--- src/rtl/audio_serial_tx_if.sv ---
`default_nettype none
// ============================================================================
// Module   : audio_serial_tx_if
// Brief    : Sample-input and serial-output bundle for audio_serial_tx.
// Revision : 1.0 - initial release
// ============================================================================
interface audio_serial_tx_if;
  logic [17:0] l_audio_in;
  logic [17:0] r_audio_in;
  logic        ready;
  logic        sclk;
  logic        lrclk;
  logic        sdata;
  logic        frame_start;
  logic        underrun;
  logic        overrun;

  modport master (
    output l_audio_in, r_audio_in, ready,
    input  sclk, lrclk, sdata, frame_start, underrun, overrun
  );

  modport slave (
    input  l_audio_in, r_audio_in, ready,
    output sclk, lrclk, sdata, frame_start, underrun, overrun
  );
endinterface
`default_nettype wire

--- src/rtl/audio_serial_tx.sv ---
`default_nettype none
// ============================================================================
// Module   : audio_serial_tx
// Brief    : Left-justified stereo serialiser with a one-pair holding register.
// Revision : 1.0 - initial release
// ============================================================================
module audio_serial_tx #(
  parameter int CLK_DIV   = 4,
  parameter int SLOT_BITS = 32
) (
  input  logic             clock,
  input  logic             reset,
  audio_serial_tx_if.slave bus
);

  localparam int c_FRAME_BITS = 2 * SLOT_BITS;
  localparam int c_DIV_W      = (CLK_DIV > 1) ? $clog2(CLK_DIV) : 1;
  localparam int c_IDX_W      = $clog2(c_FRAME_BITS);

  localparam logic [c_DIV_W-1:0] c_DIV_LAST  = c_DIV_W'(CLK_DIV - 1);
  localparam logic [c_DIV_W-1:0] c_DIV_ONE   = c_DIV_W'(1);
  localparam logic [c_IDX_W-1:0] c_IDX_LAST  = c_IDX_W'(c_FRAME_BITS - 1);
  localparam logic [c_IDX_W-1:0] c_IDX_RIGHT = c_IDX_W'(SLOT_BITS);
  localparam logic [c_IDX_W-1:0] c_IDX_ONE   = c_IDX_W'(1);

  logic [c_DIV_W-1:0]      r_div;
  logic [c_IDX_W-1:0]      r_bit_idx;
  logic                    r_sclk;
  logic                    r_lrclk;
  logic                    r_sdata;
  logic                    r_frame_start;
  logic                    r_underrun;
  logic                    r_overrun;
  logic [17:0]             r_hold_l;
  logic [17:0]             r_hold_r;
  logic                    r_full;
  logic [c_FRAME_BITS-1:0] r_shift;

  logic                    w_toggle;
  logic                    w_tick;
  logic                    w_boundary;
  logic                    w_load;
  logic [c_IDX_W-1:0]      w_idx_next;
  logic [SLOT_BITS-1:0]    w_slot_l;
  logic [SLOT_BITS-1:0]    w_slot_r;
  logic [c_FRAME_BITS-1:0] w_frame;
  logic [c_FRAME_BITS-1:0] w_shift_src;

  always_comb begin
    w_toggle    = (r_div == c_DIV_LAST);
    // Only the falling sclk edge advances the bit stream.
    w_tick      = w_toggle && r_sclk;
    w_boundary  = (r_bit_idx == c_IDX_LAST);
    w_load      = w_tick && w_boundary;
    w_idx_next  = w_boundary ? '0 : r_bit_idx + c_IDX_ONE;
    w_slot_l    = SLOT_BITS'(r_hold_l) << (SLOT_BITS - 18);
    w_slot_r    = SLOT_BITS'(r_hold_r) << (SLOT_BITS - 18);
    w_frame     = r_full ? {w_slot_l, w_slot_r} : '0;
    w_shift_src = w_boundary ? w_frame : r_shift;
  end

  always_ff @(posedge clock) begin
    if (!reset) begin
      r_div         <= '0;
      r_bit_idx     <= c_IDX_LAST;
      r_sclk        <= 1'b0;
      r_lrclk       <= 1'b0;
      r_sdata       <= 1'b0;
      r_frame_start <= 1'b0;
      r_underrun    <= 1'b0;
      r_overrun     <= 1'b0;
      r_hold_l      <= '0;
      r_hold_r      <= '0;
      r_full        <= 1'b0;
      r_shift       <= '0;
    end else begin
      r_frame_start <= w_load;
      r_underrun    <= w_load && !r_full;
      // A ready landing on the load edge refills a freshly emptied register.
      r_overrun     <= bus.ready && r_full && !w_load;
      r_div         <= w_toggle ? '0 : r_div + c_DIV_ONE;

      if (w_toggle) begin
        r_sclk <= !r_sclk;
      end

      if (w_tick) begin
        r_bit_idx <= w_idx_next;
        r_lrclk   <= (w_idx_next >= c_IDX_RIGHT);
        r_sdata   <= w_shift_src[c_FRAME_BITS-1];
        r_shift   <= {w_shift_src[c_FRAME_BITS-2:0], 1'b0};
      end

      if (bus.ready) begin
        r_hold_l <= bus.l_audio_in;
        r_hold_r <= bus.r_audio_in;
        r_full   <= 1'b1;
      end else if (w_load) begin
        r_full   <= 1'b0;
      end
    end
  end

  assign bus.sclk        = r_sclk;
  assign bus.lrclk       = r_lrclk;
  assign bus.sdata       = r_sdata;
  assign bus.frame_start = r_frame_start;
  assign bus.underrun    = r_underrun;
  assign bus.overrun     = r_overrun;

endmodule
`default_nettype wire

--- src/flat_wrapper.sv ---
// flat-port wrapper written by rule: the top's interface ports become plain ports
module audio_serial_tx_flat 
#(
  parameter int CLK_DIV   = 4,
  parameter int SLOT_BITS = 32
)
  (clock, reset, bus_l_audio_in, bus_r_audio_in, bus_ready, bus_sclk, bus_lrclk, bus_sdata, bus_frame_start, bus_underrun, bus_overrun);
  audio_serial_tx_if bus_i ();
  input  logic clock;
  input  logic reset;
  input wire logic [$bits(bus_i.l_audio_in)-1:0] bus_l_audio_in;
  input wire logic [$bits(bus_i.r_audio_in)-1:0] bus_r_audio_in;
  input wire logic [$bits(bus_i.ready)-1:0] bus_ready;
  output wire logic [$bits(bus_i.sclk)-1:0] bus_sclk;
  output wire logic [$bits(bus_i.lrclk)-1:0] bus_lrclk;
  output wire logic [$bits(bus_i.sdata)-1:0] bus_sdata;
  output wire logic [$bits(bus_i.frame_start)-1:0] bus_frame_start;
  output wire logic [$bits(bus_i.underrun)-1:0] bus_underrun;
  output wire logic [$bits(bus_i.overrun)-1:0] bus_overrun;
  assign bus_i.l_audio_in = bus_l_audio_in;
  assign bus_i.r_audio_in = bus_r_audio_in;
  assign bus_i.ready = bus_ready;
  assign bus_sclk = bus_i.sclk;
  assign bus_lrclk = bus_i.lrclk;
  assign bus_sdata = bus_i.sdata;
  assign bus_frame_start = bus_i.frame_start;
  assign bus_underrun = bus_i.underrun;
  assign bus_overrun = bus_i.overrun;
  audio_serial_tx #(.CLK_DIV(CLK_DIV), .SLOT_BITS(SLOT_BITS)) u_core (.clock(clock), .reset(reset), .bus(bus_i));
endmodule
--- config.mk ---
export PLATFORM = ihp-sg13g2
export DESIGN_NAME = audio_serial_tx_flat
export DESIGN_NICKNAME = d
export VERILOG_FILES = /design/src/rtl/audio_serial_tx_if.sv /design/src/rtl/audio_serial_tx.sv /design/src/flat_wrapper.sv
export SDC_FILE = /design/constraint.sdc
export NUM_CORES = 1
export LEC_CHECK = 0
export BUFFER_PORTS_ARGS = -buffer_cell sg13g2_buf_1
export CAP_MARGIN = 15
export CELL_PAD_IN_SITES_DETAIL_PLACEMENT = 1
export CELL_PAD_IN_SITES_GLOBAL_PLACEMENT = 1
export CORE_MARGIN = 17
export CORE_UTILIZATION = 43
export DETAILED_ROUTE_END_ITERATION = 10
export GPL_ROUTABILITY_DRIVEN = 0
export PLACE_DENSITY = 0.8
export SETUP_SLACK_MARGIN = 0.3
export SLEW_MARGIN = 20
export SYNTH_ARGS = -nofsm -noshare
export SYNTH_HDL_FRONTEND = slang
export SYNTH_SLANG_ARGS = --single-unit
--- constraint.sdc ---
create_clock -name clock -period 1.2 [get_ports clock]
set_clock_uncertainty 0.05 [all_clocks]
set_input_delay 0.06 -clock clock [delete_from_list [all_inputs] [get_ports clock]]
set_output_delay 0.06 -clock clock [all_outputs]
set_load 0.02 [all_outputs]
# After elaboration in Yosys (flattened, before gate mapping)
# Cells that the tools add are included.
dict set report classes {
  add_sub_neg 2
  order_cmp 1
  n_eq_ne 2
  muxes 5
  bitwise 1
  n_reduce_logical 10
}
# cell count
set op_table {}
lappend op_table {{$mux W64} 2}
lappend op_table {{$add A6 B1 Y6 const B} 1}
lappend op_table {{$eq A6 B6 Y1 const B} 1}
lappend op_table {{$ge A6 B6 Y1 const B} 1}
lappend op_table {{$mux W6} 1}
lappend op_table {{$logic_and A1 B1 Y1} 5}
lappend op_table {{$logic_not A1 Y1} 3}
lappend op_table {{$add A2 B1 Y2 const B} 1}
lappend op_table {{$eq A2 B2 Y1 const B} 1}
lappend op_table {{$mux W1} 2}
lappend op_table {{$reduce_bool A2 Y1} 1}
lappend op_table {{$reduce_or A2 Y1} 1}
lappend op_table {{$not A1 Y1} 1}
dict set report totals {
  reg_bits 114
  out_inout_bits 6
  wordCells 33
}

# Logic depth before layout (Yosys ltp)
dict set report depth {
  ltp_word 5
  ltp_mapped 6
  ltp_nobuf 4
}

# Worst setup path after synthesis
# Ideal clock, no wire load.
dict set report synth_timing {
  path_type {register to register}
  from {register u_core.r_sclk (netlist: u_core.bus.sclk)}
  to {register u_core.r_shift[29]}
  t_arrival_ns 1.020
  required_ns 1.022
  setup_slack_ns 0.002
  stages_incl_launch_ff 7
  path_buffers 2
  period_less_slack_ns 1.198
  path_cell_list {dfrbpq_1 > nand3_1 > buf_1 > nor4_2 > buf_8 > nand2_1 > o21ai_1}
}
dict set report synth_between {
  elab_chain_len 1
}
# item line_no
set synth_lines {}
lappend synth_lines {{start: declaration} audio_serial_tx.sv:28} ;# logic r_sclk;
lappend synth_lines {{start signal: assignment} audio_serial_tx.sv:84} ;# r_sclk <= !r_sclk;
lappend synth_lines {{$logic_and A1 B1 Y1} audio_serial_tx.sv:52} ;# w_tick = w_toggle && r_sclk;
lappend synth_lines {{end signal: assignment} audio_serial_tx.sv:91} ;# r_shift <= {w_shift_src[c_FRAME_BITS-2:0], 1'b0};
lappend synth_lines {{end: declaration} audio_serial_tx.sv:37} ;# logic [c_FRAME_BITS-1:0] r_shift;
# Every way passes these cells.
# A chain may end at the register's enable or synchronous reset.

# Worst setup path after layout
dict set report layout_timing {
  from {register u_core.r_bit_idx[3]}
  to {register u_core.r_shift[32]}
}
dict set report layout_between {
  elab_chain_len 2
}
# item line_no
set layout_lines {}
lappend layout_lines {{start: declaration} audio_serial_tx.sv:27} ;# logic [c_IDX_W-1:0] r_bit_idx;
lappend layout_lines {{start signal: assignment} audio_serial_tx.sv:65} ;# r_bit_idx <= c_IDX_LAST;
lappend layout_lines {{start signal: assignment} audio_serial_tx.sv:88} ;# r_bit_idx <= w_idx_next;
lappend layout_lines {{$eq A6 B6 Y1} audio_serial_tx.sv:53} ;# w_boundary = (r_bit_idx == c_IDX_LAST);
lappend layout_lines {{$mux W64} audio_serial_tx.sv:59} ;# w_shift_src = w_boundary ? w_frame : r_shift;
# Every way passes these cells.

==> key figures <==
Finish
  • Most frequent cells in the layout: buf_1, nand2_1, tiehi
  • Diodes inserted: 0
  • Fin area: about 12,000 um^2
  • NumNets Final: 814
  • Layout cell share with drive strength beyond 1: 0.175
  • Syn-to-layout area delta: 48.6%
  • Commonest non-fill, non-tap cell in the layout: buf_1

Power and ir drop
  • Internal: a little under 7 mW
  • Total net switching power: approximately 1.4 mW
  • LEAKAGE: about 410 nW
  • Power Total: 8.23 mW
  • P per Cell Area: approximately 670 nW/um^2
  • Worst IR drop on VDD: between 10 and 15 mV
  • Flop pwr share: 0.561
  • Comb power frac: 0.058
  • Part of the power in the clock network: 0.380
  • Sw frac: 0.170

Clock network
  • Clock Sinks: 100
  • Reg clk slew, reported paths: 0.03 ns
  • Clock latency on the worst-skew pair: approximately 0.3 ns
  • CTS tree: done
  • CTS Buf Count: 17
  • CTS max path bufs: 2
  • H-tree depth: 4
  • CTS root buffer: buf_8

Die
  • Die Y: 173 um
  • Placeable Area: between 15,000 and 20,000 um^2
  • I/O pin total: 45
  • Num tapcells: 0
  • Die Wd: between 150 and 200 um
  • Die area: approximately 30,000 um^2
  • Std cell rows: 36
  • Initial Util: 0.441

STA
  • Max_slew headroom: 0.897
  • Fin. max-slew vios: 0
  • Final period utilization: 0.984
  • Hold slack final: roughly 0.047 ns
  • Final setup viols: 0
  • Worst-Margin Slew: between 0.2 and 0.3 ns
  • Max-fanout violation count: 1
  • Max Clk Rate: roughly 850 MHz
  • Final count of hold timing violations: 0
  • Post-route minimum period: approximately 1.2 ns
  • RSZ-0062 raised after global routing: yes

Synth
  • Number of synthesized register bits: 100
  • Netlist cell types: 21
  • Post-Syn Area: approximately 8300 um^2
  • Area contributors post-synth: dfrbpq_1, nand2_1, a21oi_1
  • Synth top area share: 0.589
  • Register area share after synthesis: 0.589
  • Post-Syn Instances: 500
  • Top cell type by total area after synthesis: dfrbpq_1
  • Syn avg cell area: around 17 um^2
  • Yosys warnings: 1

Place
  • Placement Cell Area: 9740 um^2
  • Post-DP HPWL: approximately 13,000 um
  • I/O Buffers: 44

Outcome
  • Failing checks: fanout limit
  • Status: finished with violations

Setup path
  • Worst EP required: approximately 1.3 ns
  • Kind of critical path: reg -> reg
  • Cells along the critical path: nand4_1, buf_2, or2_2, buf_2, nand3_1, nand3_1
  • Critical path arrival: between 1 and 1.5 ns
  • FF-to-FF path depth: 6
  • Worst Setup End Kind: flop
  • Slowest-stage cell, CP: or2_2
  • Critical-path maximum fanout: 7
  • CP max stage delay: 0.22 ns
  • Setup crit start kind: flop

Min path
  • Min-Delay Path Depth: 4
  • Hold crit path type: in -> reg

Drt
  • Via Count: slightly below 5,000
  • Drt pass-1 iters: 5
  • DRC: 0
  • Initial DRC count: 390
  • WL final: approximately 25,000 um
  • DR vias/cell: between 6 and 7
  • DR WL/cell: approximately 32 um
  • Antenna-violating nets left: 0

GRT
  • Grt total ovfl: 0
  • First-pass GRT wire length: approximately 32,000 um
  • Vias in the first global route: about 4,700
  • Total GRT Usage: 0.0912
  • Largest net degree at the start of global routing: 17
  • Initial antenna violation count: 0

Job
  • MaxCap Viol Count: 0
[layout make-up]
class                   instances  area [um^2]
inverters                       2         10.9
clock buffers                  17          749
tie cells                     100          726
multi-input cells             353         3390
clock inverters                12         65.3
fillers                      1186         6510
flip-flops and latches        100         4910
repair buffers                201         2520
[power by group through the flow]
stage          Clock (mW)  Combinational, mW  Sequential (mW)
6_report             3.13              0.479             4.62
5_1_grt              3.27              0.520             4.62
4_1_cts              3.08              0.380             4.61
3_5_place_dp            0              0.273             4.65
3_3_place_gp            0              0.259             4.65
2_1_floorplan           0              0.185             4.64
[sequential cells by signal, summed over array words and instances, names as in the netlist]
register                count
u_core.bus.frame_start      1
u_core.bus.lrclk            1
u_core.bus.overrun          1
u_core.bus.sclk             1
u_core.bus.sdata            1
u_core.bus.underrun         1
u_core.r_bit_idx            6
u_core.r_div                2
u_core.r_full               1
u_core.r_hold_l            18
u_core.r_hold_r            18
u_core.r_shift             49
[worst max-delay path: cells and delay by family, from the launching register on]
kind                   cells  cell delay, ns
buffers and inverters      2            0.28
flip-flops                 1            0.18
AND/OR/NAND/NOR            4            0.52
[synth_stat cells]
master / count
nand3_1: 58
nor3_1: 40
and2_1: 21
and3_1: 2
a22oi_1: 2
nor4_2: 1
or2_2: 1
nor2_1: 7
nand4_1: 3
inv_1: 2
buf_2: 5
o21ai_1: 25
buf_1: 38
and4_1: 1
a21oi_1: 72
xor2_1: 3
tiehi: 1
dfrbpq_1: 100
nand2_1: 113
xnor2_1: 4
buf_8: 1
[per-stage QoR]
stage	cells	utilization	TNS, ns	setup slack [ns]
after floorplan	599	-	0	0.0799
after global placement	676	0.516	0	0.0885
after detailed placement	676	0.516	-0.0132	-0.0132
after CTS	766	0.617	0	0.0998
after global routing	785	0.655	-0.0978	-0.0345
final	785	0.655	0	0.0187
[kinds of logic (layout without fill, tap and decap cells)]
logic type	Yosys count	in the layout	share of synthesized area
AOI/OAI and AO/OA	99	99	0.108
and+or+nand+nor	247	247	0.247
buffers and inverters	46	232	0.0427
DFF	100	100	0.589
xor gates and xnor gates	7	7	0.0122
other	1	100	0.000872
[path summary, 6_finish.rpt]
path | start | slack [ns] | endpoint
min | bus_ready | 0.05 | u_core.r_hold_r[7]
max reg2reg | u_core.r_bit_idx[3] | 0.02 | u_core.r_shift[32]
max | u_core.r_bit_idx[3] | 0.02 | u_core.r_shift[32]
min reg2reg | u_core.r_hold_r[14] | 0.24 | u_core.r_shift[29]
[timing repair]
item | CTS | global route
gates cloned | 0 | 0
endpoints found under the setup margin | 61 | 61
gates resized for setup | 60 | 73
hold buffers | 37 | 0
pin swaps | 20 | 32
setup buffers | 24 | 19
endpoints found under the hold margin | 37 | 0
[metal layers]
layer	track usage	routed length, um
Metal5	0	0
Metal2	0.260	14500
Metal4	0.00210	1700
Metal3	0.120	8800
(Power assumes the default switching activity.)
